--- src/rtl/fb_pkg.sv ---
// Shared types and the gamma helper for the frame buffer writer.
package fb_pkg;

    typedef enum logic [1:0] {
        FB_IDLE,
        FB_WRITE,
        FB_WAIT_SWAP
    } fb_state_t;

    typedef struct packed {
        logic [7:0] r;
        logic [7:0] g;
        logic [7:0] b;
    } rgb888_t;

    // Square-law gamma: (c*c)>>8, so 255 maps to 254 and 16 maps to 1.
    function automatic logic [7:0] fb_gamma8(input logic [7:0] c);
        logic [15:0] sq;
        sq = 16'(c) * 16'(c);
        return sq[15:8];
    endfunction

endpackage

--- src/rtl/fb_if.sv ---
// Pixel stream into the frame buffer writer: valid/ready handshake plus start-of-frame.
interface fb_if #(
    parameter int unsigned DATA_WIDTH = 24
) ();

    logic                  s_valid;
    logic                  s_ready;
    logic                  s_sof;
    logic [DATA_WIDTH-1:0] s_data;

    modport master (
        output s_valid,
        output s_sof,
        output s_data,
        input  s_ready
    );

    modport slave (
        input  s_valid,
        input  s_sof,
        input  s_data,
        output s_ready
    );

endinterface

--- src/rtl/fb_gamma_stage.sv ---
// One registered stage that squares each RGB channel of a pending RAM write.
// Only compiled when FB_GAMMA_EN is defined.
`ifdef FB_GAMMA_EN
module fb_gamma_stage
    import fb_pkg::*;
#(
    parameter int unsigned ADDR_BITS = 12
) (
    input  logic                 clk,
    input  logic                 rst,
    input  logic                 pix_en,
    input  logic [ADDR_BITS-1:0] pix_addr,
    input  logic [23:0]          pix_data,
    output logic                 wr_en,
    output logic [ADDR_BITS-1:0] wr_addr,
    output logic [23:0]          wr_data
);

    rgb888_t px_in;
    rgb888_t px_sq;

    always_comb begin
        px_in   = pix_data;
        px_sq.r = fb_gamma8(px_in.r);
        px_sq.g = fb_gamma8(px_in.g);
        px_sq.b = fb_gamma8(px_in.b);
    end

    always_ff @(posedge clk or posedge rst) begin
        if (rst) begin
            wr_en   <= 1'b0;
            wr_addr <= '0;
            wr_data <= '0;
        end else begin
            wr_en <= pix_en;
            if (pix_en) begin
                wr_addr <= pix_addr;
                wr_data <= px_sq;
            end
        end
    end

endmodule
`endif

--- src/rtl/frame_buffer_writer.sv ---
// Writes an RGB888 pixel stream into the back bank of a two-bank pixel RAM and swaps banks
// only on the controller's end-of-frame pulse. FB_GAMMA_EN adds a squaring stage (latency 2).
module frame_buffer_writer
    import fb_pkg::*;
#(
    parameter int unsigned MATRIX_COLS = 64,
    parameter int unsigned MATRIX_ROWS = 32,
    parameter int unsigned DATA_WIDTH  = 24,
    parameter int unsigned ADDR_WIDTH  = $clog2(MATRIX_COLS * MATRIX_ROWS)
) (
    input  logic                  i_clk,
    input  logic                  rst,
    fb_if.slave                   pix,
    output logic                  o_wr_en,
    output logic [ADDR_WIDTH:0]   o_wr_addr,
    output logic [DATA_WIDTH-1:0] o_wr_data,
    input  logic                  i_frame_done,
    output logic                  o_rd_bank,
    output logic                  o_sync_err
);

    localparam int unsigned PIXELS = MATRIX_COLS * MATRIX_ROWS;
    localparam int unsigned CNT_W  = ADDR_WIDTH + 1;
    localparam logic [CNT_W-1:0] LAST_IDX = CNT_W'(PIXELS - 1);

    fb_state_t             state_q, state_d;
    logic [CNT_W-1:0]      cnt_q, cnt_d;
    logic                  ready_q, ready_d;
    logic                  sync_err_q, sync_err_d;
    logic                  rd_bank_q, rd_bank_d;
    logic                  wr1_en_q, wr1_en_d;
    logic [ADDR_WIDTH:0]   wr1_addr_q, wr1_addr_d;
    logic [DATA_WIDTH-1:0] wr1_data_q, wr1_data_d;

    logic                  hs;
    logic                  write;
    logic [CNT_W-1:0]      idx;
    logic                  pipe_busy;

    assign hs = pix.s_valid & ready_q;

    always_comb begin
        state_d    = state_q;
        cnt_d      = cnt_q;
        sync_err_d = 1'b0;
        rd_bank_d  = rd_bank_q;
        write      = 1'b0;
        idx        = cnt_q;

        unique case (state_q)
            FB_IDLE: begin
                if (hs) begin
                    if (pix.s_sof) begin
                        write = 1'b1;
                        idx   = '0;
                    end else begin
                        sync_err_d = 1'b1;
                    end
                end
            end
            FB_WRITE: begin
                if (hs) begin
                    write = 1'b1;
                    // An early sof restarts the frame in the same back bank.
                    if (pix.s_sof) begin
                        idx        = '0;
                        sync_err_d = 1'b1;
                    end
                end
            end
            FB_WAIT_SWAP: begin
                if (i_frame_done && !pipe_busy) begin
                    rd_bank_d = ~rd_bank_q;
                    state_d   = FB_IDLE;
                end
            end
            default: state_d = FB_IDLE;
        endcase

        if (write) begin
            if (idx == LAST_IDX) begin
                state_d = FB_WAIT_SWAP;
                cnt_d   = '0;
            end else begin
                state_d = FB_WRITE;
                cnt_d   = idx + 1'b1;
            end
        end

        ready_d    = (state_d != FB_WAIT_SWAP);
        wr1_en_d   = write;
        wr1_addr_d = {~rd_bank_q, idx[ADDR_WIDTH-1:0]};
        wr1_data_d = pix.s_data;
    end

    always_ff @(posedge i_clk or posedge rst) begin
        if (rst) begin
            state_q    <= FB_IDLE;
            cnt_q      <= '0;
            ready_q    <= 1'b0;
            sync_err_q <= 1'b0;
            rd_bank_q  <= 1'b0;
            wr1_en_q   <= 1'b0;
            wr1_addr_q <= '0;
            wr1_data_q <= '0;
        end else begin
            state_q    <= state_d;
            cnt_q      <= cnt_d;
            ready_q    <= ready_d;
            sync_err_q <= sync_err_d;
            rd_bank_q  <= rd_bank_d;
            wr1_en_q   <= wr1_en_d;
            if (wr1_en_d) begin
                wr1_addr_q <= wr1_addr_d;
                wr1_data_q <= wr1_data_d;
            end
        end
    end

    assign pix.s_ready = ready_q;
    assign o_rd_bank   = rd_bank_q;
    assign o_sync_err  = sync_err_q;

`ifdef FB_GAMMA_EN
    fb_gamma_stage #(
        .ADDR_BITS (CNT_W)
    ) u_gamma (
        .clk      (i_clk),
        .rst      (rst),
        .pix_en   (wr1_en_q),
        .pix_addr (wr1_addr_q),
        .pix_data (wr1_data_q),
        .wr_en    (o_wr_en),
        .wr_addr  (o_wr_addr),
        .wr_data  (o_wr_data)
    );

    // Swapping is held off until both stages have flushed into the back bank.
    assign pipe_busy = wr1_en_q | o_wr_en;
`else
    assign o_wr_en   = wr1_en_q;
    assign o_wr_addr = wr1_addr_q;
    assign o_wr_data = wr1_data_q;
    assign pipe_busy = wr1_en_q;
`endif

endmodule

--- src/flat_wrapper.sv ---
// flat-port wrapper written by rule: the top's interface ports become plain ports
module frame_buffer_writer_flat import fb_pkg::*;
#(
    parameter int unsigned MATRIX_COLS = 64,
    parameter int unsigned MATRIX_ROWS = 32,
    parameter int unsigned DATA_WIDTH  = 24,
    parameter int unsigned ADDR_WIDTH  = $clog2(MATRIX_COLS * MATRIX_ROWS)
)
  (i_clk, rst, o_wr_en, o_wr_addr, o_wr_data, i_frame_done, o_rd_bank, o_sync_err, pix_s_valid, pix_s_sof, pix_s_data, pix_s_ready);
  fb_if #(.DATA_WIDTH(DATA_WIDTH)) pix_i ();
  input  logic i_clk;
  input  logic rst;
  output logic o_wr_en;
  output logic [ADDR_WIDTH:0] o_wr_addr;
  output logic [DATA_WIDTH-1:0] o_wr_data;
  input  logic i_frame_done;
  output logic o_rd_bank;
  output logic o_sync_err;
  input wire logic [$bits(pix_i.s_valid)-1:0] pix_s_valid;
  input wire logic [$bits(pix_i.s_sof)-1:0] pix_s_sof;
  input wire logic [$bits(pix_i.s_data)-1:0] pix_s_data;
  output wire logic [$bits(pix_i.s_ready)-1:0] pix_s_ready;
  assign pix_i.s_valid = pix_s_valid;
  assign pix_i.s_sof = pix_s_sof;
  assign pix_i.s_data = pix_s_data;
  assign pix_s_ready = pix_i.s_ready;
  frame_buffer_writer #(.MATRIX_COLS(MATRIX_COLS), .MATRIX_ROWS(MATRIX_ROWS), .DATA_WIDTH(DATA_WIDTH), .ADDR_WIDTH(ADDR_WIDTH)) u_core (.i_clk(i_clk), .rst(rst), .pix(pix_i), .o_wr_en(o_wr_en), .o_wr_addr(o_wr_addr), .o_wr_data(o_wr_data), .i_frame_done(i_frame_done), .o_rd_bank(o_rd_bank), .o_sync_err(o_sync_err));
endmodule
--- config.mk ---
export PLATFORM = ihp-sg13g2
export DESIGN_NAME = frame_buffer_writer_flat
export DESIGN_NICKNAME = d
export VERILOG_FILES = /design/src/rtl/fb_pkg.sv /design/src/rtl/fb_if.sv /design/src/rtl/fb_gamma_stage.sv /design/src/rtl/frame_buffer_writer.sv /design/src/flat_wrapper.sv
export SDC_FILE = /design/constraint.sdc
export NUM_CORES = 1
export LEC_CHECK = 0
export BUFFER_PORTS_ARGS = -buffer_cell sg13g2_buf_2
export CAP_MARGIN = 20
export CORE_MARGIN = 17
export CORE_UTILIZATION = 49
export DETAILED_ROUTE_END_ITERATION = 10
export PLACE_DENSITY = 0.77
export SETUP_SLACK_MARGIN = 0.05
export SLEW_MARGIN = 25
export SYNTH_ARGS = -nofsm -noshare
export SYNTH_HDL_FRONTEND = slang
export SYNTH_HIERARCHICAL = 1
export SYNTH_SLANG_ARGS = --single-unit
--- constraint.sdc ---
create_clock -name i_clk -period 1.8 [get_ports i_clk]
set_input_delay 0.54 -clock i_clk [delete_from_list [all_inputs] [get_ports i_clk]]
set_output_delay 0.54 -clock i_clk [all_outputs]
set_load 0.05 [all_outputs]
== Yosys cells after proc, flatten, opt, wreduce, memory -nomap -nowiden ==
Cells that the tools add are included.

* Input bits: 29
* Register bits after elaboration: 54

* Add/subtract/negate cells: 1
* Multiplexer cells: 15
* Equality and inequality tests: 4
* Bitwise logic cells: 2
* Reduce and logical (&&, ||, !) cells: 5

{| class="wikitable"
|+ Operators with widths
! kind !! count
|-
| 2-to-1 mux 12 bit || 4
|-
| adder 12 x 1 -> 12 bit (second input constant) || 1
|-
| == test 12 x 11 -> 1 bit (second input constant) || 1
|-
| 2-to-1 mux 2 bit || 3
|-
| 2-to-1 mux 1 bit || 5
|-
| case mux 1 bit (2 select lines) || 2
|-
| case mux 2 bit (2 select lines) || 1
|-
| == test 2 x 1 -> 1 bit (second input constant) || 1
|-
| == test 2 bit (second input constant) || 1
|-
| zero test 2 bit || 1
|-
| inequality test 2 bit (second input constant) || 1
|-
| AND reduction 2 bit || 1
|-
| OR reduction 2 bit || 1
|-
| AND 1 bit || 1
|-
| logical AND 1 bit || 1
|-
| zero test 1 bit || 1
|-
| inverter 1 bit || 1
|}

== Logic depth before layout (Yosys ltp) ==
Gate-level depths: netlist of the first run.

* Word-level depth: 7
* Mapped depth: 8
* Gate-level depth less buffers: 5

== Least setup slack after synthesis of the first run ==
OpenSTA, ideal clock, no wires.

* Path kind: input to register
* Start point: in pix_s_valid
* End point: reg u_core.wr1_data_q[10], in the netlist u_core/o_wr_data[10]
* Library setup time: 0.123 ns
* Data required time: 1.677 ns
* Arrival: 1.188 ns
* Slack: 0.488 ns
* Buffers on the path: 3
* Stages on the path: 7
* Path through: nand3b_1 -> buf_4 -> or2_1 -> buf_8 -> inv_8 -> buf_16 -> mux2_1

* Longest elaborated chain between the ends: 3

{| class="wikitable"
|+ Ends and longest elaborated chain
! what !! RTL line !! RTL
|-
| start: declaration || flat_wrapper.sv:19 || <nowiki>input wire logic [$bits(pix_i.s_valid)-1:0] pix_s_valid;</nowiki>
|-
| AND 1 bit * || frame_buffer_writer.sv:40 || <nowiki>assign hs = pix.s_valid & ready_q;</nowiki>
|-
| 2-to-1 mux 1 bit || frame_buffer_writer.sv:62 || <nowiki>if (hs) begin</nowiki>
|-
| case mux 1 bit (2 select lines) * || frame_buffer_writer.sv:50 || <nowiki>unique case (state_q)</nowiki>
|-
| end signal: assignment || frame_buffer_writer.sv:115 || <nowiki>wr1_data_q <= wr1_data_d;</nowiki>
|-
| end: declaration || frame_buffer_writer.sv:33 || <nowiki>logic [DATA_WIDTH-1:0] wr1_data_q, wr1_data_d;</nowiki>
|}

Mark *: on every way between the ends. The rest lies on a longest branch, timed or not.
A chain may end at the register's enable or synchronous reset.

== Worst setup path in the final report of the first run ==
* Start point: in pix_s_valid
* End point: reg u_core.cnt_q[7]

* Longest elaborated chain between the ends: 5

{| class="wikitable"
|+ Ends and longest elaborated chain
! what !! RTL line !! RTL
|-
| AND 1 bit * || frame_buffer_writer.sv:40 ||
|-
| 2-to-1 mux 12 bit || frame_buffer_writer.sv:62 ||
|-
| 2-to-1 mux 12 bit || - ||
|-
| adder 12 x 1 -> 12 bit / == test 12 x 11 -> 1 bit (equally long branches) || frame_buffer_writer.sv:86, frame_buffer_writer.sv:81 ||
|-
| 2-to-1 mux 12 bit || frame_buffer_writer.sv:81 || <nowiki>if (idx == LAST_IDX) begin</nowiki>
|-
| end signal: assignment || frame_buffer_writer.sv:108 || <nowiki>cnt_q <= cnt_d;</nowiki>
|-
| end: declaration || frame_buffer_writer.sv:27 || <nowiki>logic [CNT_W-1:0] cnt_q, cnt_d;</nowiki>
|}

Marks and branches as above.

==> key figures, run 1 <==
Layout
  • Final net count: 311
  • Area of the multi-input gates: 1340 um2
  • Sequential cell area: 2650 um2
  • Area Overhead vs Synth: 16.7%
  • Share of cells above drive strength 1: 0.316
  • Antenna Cells: 0
  • Fillers: 429
  • Non-Filler Instances: 282

Pwr
  • Pleak: 0.246 uW
  • Pwr dens: 504 nW/um2
  • Tot Pwr: 2530 uW
  • VDD IR max: 6.19 mV

Yosys
  • FF+latch count, synth: 54
  • Mapped cell area: 4300 um2
  • Count of cell types in the netlist: 31
  • Syn Inst Count: 191
  • Syn_area_per_cell: 22.5 um2
  • Register area share after synthesis: 0.616
  • Net Count, Synth: 220
  • Yosys warning total: 4

Clock tree
  • CTS Sinks: 54
  • # hold bufs at CTS: 0
  • TritonCTS Buffers: 9
  • CTS-repair resized insts: 0
  • Clk Latency, worst-skew pair: 0.23 ns
  • H-tree lvl count: 3
  • Clk buf depth: 2
  • Postcts setup bufs: 0
  • CTS tree: done
  • CTS root buf: buf_4
  • Clock Pin Slew Worst Setup and Hold Paths: 0.05 ns

Critical path
  • WP buf/inv: 3
  • Critical path required time: 1.91 ns
  • Crit path max-delay family: simple AND/OR/NAND/NOR gates
  • Worst path depth: 7
  • Worst path most repeated cell: buf_1
  • Critical path fanouts, max: 8
  • CP Data Arrival Time: 1.46 ns
  • Critical Path End Type: flop
  • Crit path cell chain: buf_2 -> nand3b_1 -> buf_1 -> buf_1 -> nor4_1 -> xnor2_1 -> nor2_1
  • CP max stage cell: nor4_1
  • Reg2Reg Depth: 5
  • CP Launch Type: primary input
  • Max incr delay on CP: 0.26 ns
  • Crit path kind: primary input to flop

Floorplanning
  • Starting density of the core: 0.509
  • Die Wd: 128 um
  • Full die area: 16300 um2
  • CORE AREA: 8450 um2
  • Height of the chip: 128 um
  • N_taps: 0
  • IO Pins: 69
  • Site Rows: 24

Timing
  • Setup ws final: 0.446 ns
  • Max-fanout violation count: 0
  • Total negative setup slack: 0 ns
  • Slew Limit Headroom: 0.819
  • Worst Skew: 0.00646 ns
  • Final worst path period need: 1.35 ns
  • Fmax: 739 MHz
  • Setup Viol. Count Final: 0
  • Final Max Tran Viols: 0
  • Slew of the pin with the lowest slew margin: 0.454 ns
  • Final period utilization: 0.752
  • RSZ-0062 raised after global routing: no
  • Final count of hold timing violations: 0
  • Hold_ws: 0.287 ns

Placed design
  • Placed insts: 271
  • Routability cong.: 0.502
  • Post-Place Worst Slack: 0.214 ns
  • Dpl hpwl: 5980 um
  • Port Buf Inserts: 68

Outcome
  • Status: finished clean

Global route
  • GRT Total Usage: 0.0653
  • First-pass GRT wire length: 11700 um
  • Largest net degree at the start of global routing: 9
  • Initial antenna violation count: 0
  • Vias in the first global route: 1800
  • Grt ovf: 0

Route
  • ANT nets after route: 0
  • Number of remaining DRC errors: 0
  • Avg WL per Cell: 26.7 um
  • Routed vias/inst: 5.91
  • Iteration-0 DRC count of the detailed router: 104
  • Vias: 1666
  • Final WL: 7520 um
  • First-pass iteration count of the detailed router: 4

Hold path
  • Hold Crit Class: flop to flop
  • Hold depth: 2

Run
  • Max Cap Violations: 0
==> synth_stat cells <==
master    number  area share
nand3b_1       1      0.0030
or3_1          1      0.0030
a22oi_1       10       0.025
a21o_1         7       0.021
or2_1          2      0.0042
nand4_1        2      0.0051
buf_4          5       0.017
nand3_1        7       0.015
nor2b_1        1      0.0021
nor4_2         1      0.0051
xnor2_1        5       0.017
and3_1         1      0.0030
xor2_1         1      0.0034
mux2_1        24        0.10
buf_16         2       0.021
and2_1         3      0.0063
nor4_1         4       0.010
a21oi_2        1      0.0034
nand2_1        7       0.012
o21ai_1        7       0.015
a21oi_1        6       0.013
nor3_1         7       0.015
inv_1         16       0.020
nor2_2         1      0.0025
or4_1          1      0.0034
dfrbpq_1      54        0.62
nor3_2         2      0.0076
inv_8          1      0.0042
buf_8          2       0.011
nor2_1         8       0.014
nand2b_1       1      0.0021
==> cells in the final DEF, fill, tap and decap left out, drive strengths merged <==
cell and count:
a21o 7, a21oi 7, a22oi 10, and2 3, and3 1, buf 98
dfrbpq 54, inv 19, mux2 24, nand2 7, nand2b 1, nand3 7
nand3b 1, nand4 2, nor2 9, nor2b 1, nor3 9, nor4 5
o21ai 7, or2 2, or3 1, or4 1, xnor2 5, xor2 1
==> per-layer routing <==
layer   wire [um]  part of all wire  vias to the layer above  track usage
Metal1          -                 -                      888            -
Metal2       3970              0.53                      732        0.167
Metal3       3330              0.44                       46        0.102
Metal4        220             0.029                        0            0
Metal5          0                 0                        -            0
==> final cells by class <==
cell class | count | area share
clock buffers | 9 | 0.0261
clock inverters | 2 | 0.00217
inverters | 17 | 0.0210
multi-input cells | 111 | 0.266
flip-flops and latches | 54 | 0.528
repair buffers | 89 | 0.157
==> path summary, 6_finish.rpt <==
| path | startpoint | end | slack, ns |
|---|---|---|---|
| worst max register to register | u_core/cnt_q[0] | u_core/cnt_q[9] | 0.46 |
| worst min register to register | u_core/cnt_q[11] | u_core/cnt_q[11] | 0.29 |
| max in group asynchronous | rst | u_core/o_wr_data[3] | 0.75 |
| min in group asynchronous | rst | u_core/cnt_q[5] | 0.67 |
| worst max-delay path | pix_s_valid | u_core/cnt_q[7] | 0.45 |
| worst min-delay path | u_core/cnt_q[11] | u_core/cnt_q[11] | 0.29 |
==> registers in the layout, indices dropped and copies added, names as in the netlist <==
name	count
u_core/cnt_q	12
u_core/state_q	2
u_core/o_wr_data	24
u_core/o_rd_bank	1
u_core/o_wr_addr	12
u_core/pix.s_ready	1
u_core/o_sync_err	1
u_core/o_wr_en	1
==> report_power, final <==
group | total, uW | switching, uW | internal (uW)
combinational | 338 | 216 | 121
sequential | 1760 | 43.4 | 1720
clock | 429 | 241 | 188
total | 2530 | 501 | 2030
==> logic make-up after synthesis <==
| group | after synthesis | share of synthesized area |
|---|---|---|
| AND/OR/NAND/NOR | 50 | 0.112 |
| XOR/XNOR | 6 | 0.0203 |
| AO/OA/AOI/OAI | 31 | 0.0768 |
| buffers and inverters | 26 | 0.0735 |
| flip-flops | 54 | 0.616 |
| multiplexers | 24 | 0.101 |
==> through the flow <==
stage | cell area, um2 | utilization
after global placement | 4870 | 0.577
final | 5010 | 0.593
after floorplan | 4300 | -
after CTS | 5010 | 0.593
after global routing | 5010 | 0.593
after detailed placement | 4870 | 0.577
==> worst register-to-register path: stages, from the launching register on <==
cell,delay (ns)
dfrbpq_1,0.25
nand4_1,0.43
buf_1,0.18
nor3_2,0.15
a21o_1,0.14
nand3_1,0.07
(Power assumes the default switching activity.)
==> inputs of run 2 (changes only) <==
CORE_UTILIZATION = 47   (was 49)
clock period = 1.2 ns   (was 1.8 ns; I/O delays follow)
==> run 2 against run 1 <==
Against the previous run:
- critical endpoint is now u_core/cnt_q[9]
- clock skew grew 0.0021 ns
- utilization rose by 2.2 points
- sequential power rose by 49%
- register-to-register slack lost 0.34 ns
- combinational power grew 66%
- critical path type is now flop to flop
- wire length rose by 1.8%
- global-route usage fell by 0.20 points
- cell area rose by 5.9%
- die area rose by 3.1%
==> key figures, run 2 (synthesis results as in run 1) <==
Placed design
  • Port Buf Inserts: 68 (unchanged)
  • Routability cong.: 0.526 (+4.7%)
  • Placed insts: 284 (+4.8%)
  • Placed instance area: 5100 um2 (+4.8%)
  • Dpl hpwl: 5970 um (about the same)

Critical path
  • Critical path required time: 1.31 ns (-0.60 ns)
  • CP Launch Type: flop
  • Critical path fanouts, max: 6 (-2)
  • CP Data Arrival Time: 1.19 ns (-0.27 ns)
  • Critical Path End Type: flop
  • Crit path kind: flop to flop

Layout
  • Final instance area: 5310 um2 (+5.9%)
  • Share of cells above drive strength 1: 0.344 (+0.0289)
  • Antenna Cells: 0 (unchanged)
  • Final net count: 328 (+5.5%)
  • Area Overhead vs Synth: 23.6%
  • Non-Filler Instances: 299 (+6.0%)
  • Area of the multi-input gates: 1350 um2 (+0.81%)
  • Commonest non-fill, non-tap cells in the layout: buf_2 (74), dfrbpq_1 (52), mux2_1 (24)
  • Max reg flops: 24 (unchanged)
  • Commonest non-fill, non-tap cell in the layout: buf_2
  • Sequential cell area: 2650 um2 (+0.14%)
  • Utilization after layout: 0.616 (+0.0223)
  • Fillers: 438 (+2.1%)

Timing
  • Max-fanout violation count: 0 (unchanged)
  • Final Max Tran Viols: 0 (unchanged)
  • Setup Viol. Count Final: 0 (unchanged)
  • Slew Limit Headroom: 0.912 (+0.0928)
  • RSZ-0062 raised after global routing: yes
  • Final worst path period need: 1.08 ns
  • Fmax: 927 MHz
  • Hold_ws: 0.292 ns (+0.00531 ns)
  • Final count of hold timing violations: 0 (unchanged)
  • Final period utilization: 0.899
  • Worst Skew: 0.00859 ns (+0.00213 ns)
  • Slew of the pin with the lowest slew margin: 0.222 ns (-0.233 ns)

Floorplanning
  • IO Pins: 69 (unchanged)
  • Height of the chip: 130 um (+1.5%)
  • Starting density of the core: 0.498 (-0.0103)
  • Full die area: 16800 um2 (+3.1%)
  • N_taps: 0 (unchanged)
  • Die Wd: 130 um (+1.5%)
  • Site Rows: 24 (unchanged)
  • CORE AREA: 8620 um2 (+2.1%)

Route
  • First-pass iteration count of the detailed router: 4 (unchanged)
  • Final WL: 7650 um (+1.8%)
  • Number of remaining DRC errors: 0 (unchanged)
  • ANT nets after route: 0 (unchanged)
  • Wire length on Metal4: 162 um (-26%)
  • Avg WL per Cell: 25.6 um (-4.0%)
  • Vias: 1698 (+1.9%)
  • WL Metal3: 3420 um (+2.9%)
  • Routed vias/inst: 5.68 (-3.9%)
  • WL Metal2: 4070 um (+2.4%)
  • Iteration-0 DRC count of the detailed router: 60 (-42%)

Global route
  • GRT Total Usage: 0.0634 (-0.00198)
  • Largest net degree at the start of global routing: 9 (unchanged)
  • First-pass GRT wire length: 12100 um (+3.7%)
  • Grt ovf: 0 (unchanged)
  • Vias in the first global route: 1854 (+3.0%)
  • Initial antenna violation count: 0 (unchanged)

Clock tree
  • Clock Pin Slew Worst Setup and Hold Paths: 0.05 ns (about the same)
  • Clk Latency, worst-skew pair: 0.24 ns (about the same)
  • CTS Sinks: 54 (unchanged)
  • CTS tree: done
  • TritonCTS Buffers: 9 (unchanged)
  • H-tree lvl count: 3 (unchanged)
  • CTS root buf: buf_4
  • Clk buf depth: 2 (unchanged)
  • # hold bufs at CTS: 0 (unchanged)

Pwr
  • Pleak: 0.242 uW (-1.8%)
  • Pwr dens: 722 nW/um2 (+43%)
  • VDD IR max: 10.9 mV (+76%)

Run
  • Max Cap Violations: 0 (unchanged)

Outcome
  • Status: finished clean

Hold path
  • Hold Crit Class: flop to flop
## run 2: path summary, 6_finish.rpt
kind	from	endpoint	slack (ns)	cells after the start
worst max register to register	u_core/cnt_q[2]	u_core/cnt_q[9]	0.12	6
min in group asynchronous	rst	u_core/cnt_q[4]	0.40	2
worst min-delay path	u_core/cnt_q[11]	u_core/cnt_q[11]	0.29	2
max in group asynchronous	rst	u_core/o_wr_data[2]	0.46	4
worst min register to register	u_core/cnt_q[11]	u_core/cnt_q[11]	0.29	2
worst max-delay path	u_core/cnt_q[2]	u_core/cnt_q[9]	0.12	6
## run 2: final cells by class
| cell class | instances | share of cell area |
|---|---|---|
| flip-flops and latches | 54 | 0.499 |
| multi-input cells | 111 | 0.254 |
| repair buffers | 106 | 0.201 |
| clock buffers | 9 | 0.0246 |
| inverters | 17 | 0.0202 |
| clock inverters | 2 | 0.00205 |
## run 2: routing by layer
metal / GRT usage / vias up / part of all wire
Metal5: 0 / - / 0
Metal4: 0 / 0 / 0.021
Metal3: 0.101 / 20 / 0.45
Metal2: 0.160 / 749 / 0.53
Metal1: - / 929 / -
## run 2: critical path, cell delays in order, from the launching register on
cell	delay [ns]
dfrbpq_1	0.23
nand4_1	0.15
buf_2	0.14
buf_1	0.10
nor3_2	0.14
a21o_1	0.15
nand3_1	0.07
## run 2: what timing repair did
| item | 4_1_cts | 5_1_grt |
|---|---|---|
| gates resized for setup | 0 | 7 |
| endpoints found under the setup margin | 0 | 11 |
| setup buffers | 0 | 4 |
## run 2: stage by stage
stage / total power (uW) / setup WS, ns / TNS (ns)
final: 3840 / 0.121 / 0
after global routing: 3980 / 0.0463 / 0
after CTS: 3860 / 0.0771 / 0
after detailed placement: 3230 / -0.0676 / -0.951
after global placement: 3220 / -0.0294 / -0.152
after floorplan: 3030 / 0.0682 / 0
## run 2: power breakdown
| part | switching [uW] | internal [uW] |
|---|---|---|
| Combinational | 344 | 217 |
| Clock | 358 | 281 |
| Sequential | 55.0 | 2580 |
==> inputs of run 3 (changes only) <==
ABC_AREA = 1   (was unset)
SKIP_CTS_REPAIR_TIMING = 1   (was unset)
clock period = 0.9 ns   (was 1.2 ns; I/O delays follow)
==> run 3 against run 2 <==
Against the previous run:
- the flow now finishes with violations (negative setup slack)
- sequential cell count unchanged
- area after synthesis down 4.3%
- power up 47%
- die area down 3.2%
- sequential share of layout area down 8.3 points
- sequential power up 36%
- cell area up 22%
- critical path type unchanged
==> key figures, run 3 <==
Route
  • Wire length on Metal4: 163 um (+0.62%)
  • Number of remaining DRC errors: 0 (unchanged)
  • ANT nets after route: 0 (unchanged)
  • Final WL: 8780 um (+15%)
  • First-pass iteration count of the detailed router: 4 (unchanged)
  • WL Metal3: 3330 um (-2.7%)
  • Vias: 1865 (+9.8%)
  • Avg WL per Cell: 25.4 um (-0.58%)
  • Routed vias/inst: 5.41 (-4.8%)
  • Iteration-0 DRC count of the detailed router: 153 (+160%)
  • WL Metal2: 5280 um (+30%)

Placed design
  • Placed instance area: 5210 um2 (+2.1%)
  • Routability cong.: 0.477 (-9.3%)
  • Port Buf Inserts: 68 (unchanged)
  • Dpl hpwl: 5890 um (-1.4%)

Global route
  • Vias in the first global route: 1905 (+2.8%)
  • First-pass GRT wire length: 11900 um (-1.4%)
  • GRT Total Usage: 0.0667 (+0.00332)
  • Grt ovf: 0 (unchanged)
  • Largest net degree at the start of global routing: 9 (unchanged)
  • Initial antenna violation count: 0 (unchanged)

Clock tree
  • Clock Pin Slew Worst Setup and Hold Paths: 0.05 ns (about the same)
  • CTS root buf: buf_4
  • TritonCTS Buffers: 9 (unchanged)
  • H-tree lvl count: 3 (unchanged)
  • CTS Sinks: 54 (unchanged)
  • Clk Latency, worst-skew pair: 0.23 ns (about the same)
  • CTS tree: done
  • Clk buf depth: 2 (unchanged)

Floorplanning
  • Starting density of the core: 0.487 (-0.0114)
  • Full die area: 16300 um2 (-3.2%)
  • Height of the chip: 128 um (-1.6%)
  • Site Rows: 24 (unchanged)
  • CORE AREA: 8450 um2 (-2.0%)
  • N_taps: 0 (unchanged)
  • Die Wd: 128 um (-1.6%)
  • IO Pins: 69 (unchanged)

Yosys
  • Yosys warning total: 4 (unchanged)
  • Net Count, Synth: 229 (+4.1%)
  • Mapped cell area: 4110 um2 (-4.3%)
  • Commonest cells in the netlist: dfrbpq_1 (54), mux2_1 (24), nand2_1 (24), inv_1 (19), a21oi_1 (14)
  • Top cells by area, synth: dfrbpq_1 (64%), mux2_1 (11%), nand2_1 (4.2%), a21oi_1 (3.1%), inv_1 (2.5%)
  • Most common cell in the netlist: dfrbpq_1
  • Top cell type's share of synthesized area: 0.643 (+0.0274)
  • FF+latch count, synth: 54 (unchanged)
  • Count of cell types in the netlist: 23 (-26%)
  • Syn Inst Count: 200 (+4.7%)
  • Register area share after synthesis: 0.643 (+0.0274)
  • Post-synth top area cell: dfrbpq_1
  • Syn_area_per_cell: 20.6 um2 (-8.6%)
  • Synth Flop Type: dfrbpq_1

Timing
  • Final count of hold timing violations: 0 (unchanged)
  • Hold_ws: 0.226 ns (-0.0659 ns)
  • Final period utilization: 1.38 (+0.478)
  • Final Max Tran Viols: 0 (unchanged)
  • RSZ-0062 raised after global routing: yes
  • Final worst path period need: 1.24 ns (+0.161 ns)
  • Fmax: 806 MHz (-13%)
  • Setup Viol. Count Final: 51 (+51)
  • Slew Limit Headroom: 0.900 (-0.0120)
  • Setup ws final: -0.340 ns (-0.461 ns)
  • Slew of the pin with the lowest slew margin: 0.252 ns (+0.0300 ns)
  • Max-fanout violation count: 0 (unchanged)
  • Worst Skew: 0.00692 ns (-0.00167 ns)

Outcome
  • Status: finished, violations left
  • Failing checks: negative setup slack

Critical path
  • Critical Path End Type: flop
  • Critical path required time: 1.02 ns (-0.29 ns)
  • Critical path fanouts, max: 6 (unchanged)
  • Crit path kind: flop to flop
  • CP max stage cell: dfrbpq_2
  • WP buf/inv: 1 (-1)
  • Worst path most repeated cell: nand3_1
  • CP Launch Type: flop
  • Max incr delay on CP: 0.21 ns (-0.02 ns)
  • CP Data Arrival Time: 1.36 ns (+0.17 ns)
  • Crit path cell chain: inv_4 -> nor2b_2 -> nand2_2 -> nand3_1 -> nor3_2 -> nand3_1 -> nor3_2 -> nand3_1 -> nand2_1
  • Crit path max-delay family: simple AND/OR/NAND/NOR gates

Layout
  • Antenna Cells: 0 (unchanged)
  • Commonest non-fill, non-tap cell in the layout: buf_1
  • Final net count: 369 (+13%)
  • Max reg flops: 24 (unchanged)
  • Share of cells above drive strength 1: 0.490 (+0.145)
  • Area Overhead vs Synth: 58.1%
  • Final instance area: 6500 um2 (+22%)
  • Commonest non-fill, non-tap cells in the layout: buf_1 (51), buf_8 (50), buf_2 (34)

Pwr
  • Pwr dens: 869 nW/um2 (+20%)
  • Pleak: 0.194 uW (-20%)
  • Tot Pwr: 5650 uW (+47%)
  • VDD IR max: 8.07 mV (-26%)

Run
  • Max Cap Violations: 0 (unchanged)

Hold path
  • Hold Crit Class: primary input to flop
==> run 3: cell types whose count changed after synthesis, moves of 4 or more <==
cell | previous run | this run
nand2_1 | 7 | 24
a21oi_1 | 6 | 14
a22oi_1 | 10 | 2
buf_1 | 0 | 7
buf_4 | 5 | 0
a21o_1 | 7 | 3
nand2_2 | 0 | 4
nor4_1 | 4 | 0
==> run 3: kinds of logic (layout without fill, tap and decap cells) <==
| group | Yosys count | after routing | synth area share |
|---|---|---|---|
| flops | 54 | 54 | 0.643 |
| simple gates | 64 | 64 | 0.135 |
| mux | 24 | 24 | 0.106 |
| compound gates | 25 | 25 | 0.0587 |
| buf+inv | 29 | 174 | 0.0437 |
| xor+xnor | 4 | 4 | 0.0141 |
==> run 3: layout make-up <==
| cell class | instances | area, um2 |
|---|---|---|
| flip-flops and latches | 54 | 2700 |
| fillers | 319 | 1950 |
| inverters | 22 | 140 |
| clock inverters | 2 | 10.9 |
| clock buffers | 14 | 167 |
| repair buffers | 136 | 2060 |
| multi-input cells | 117 | 1420 |
==> run 3: path summary, 6_finish.rpt <==
| path | startpoint | end | slack, ns | depth (start not counted) |
|---|---|---|---|---|
| max in group asynchronous | rst | u_core/cnt_q[2] | 0.21 | 4 |
| hold reg to reg | u_core/cnt_q[11] | u_core/cnt_q[11] | 0.29 | 2 |
| setup reg to reg | u_core/state_q[1] | u_core/cnt_q[10] | -0.34 | 9 |
| min in group asynchronous | rst | u_core/o_wr_addr[6] | 0.28 | 2 |
| setup / recovery | u_core/state_q[1] | u_core/cnt_q[10] | -0.34 | 9 |
| hold / removal | pix_s_data[7] | u_core/o_wr_data[7] | 0.23 | 2 |
==> run 3: stage by stage <==
stage	util	std cells	setup TNS [ns]	worst slack (ns)
after floorplan	-	200	-3.36	-0.230
after global placement	0.616	315	-12.86	-0.326
after detailed placement	0.617	316	-14.34	-0.386
after CTS	0.638	332	-8.58	-0.304
after global routing	0.770	345	-13.36	-0.454
final	0.770	345	-10.06	-0.340
==> run 3: routing by layer <==
layer	up-vias	GRT usage	part of all wire
Metal5	-	0	0
Metal4	0	0	0.019
Metal3	34	0.100	0.38
Metal2	838	0.175	0.60
Metal1	993	-	-
==> run 3: report_power, final <==
group          switching [uW]  internal, uW  total, uW
clock                     514           438        952
combinational             536           583       1120
sequential                112          3470       3580
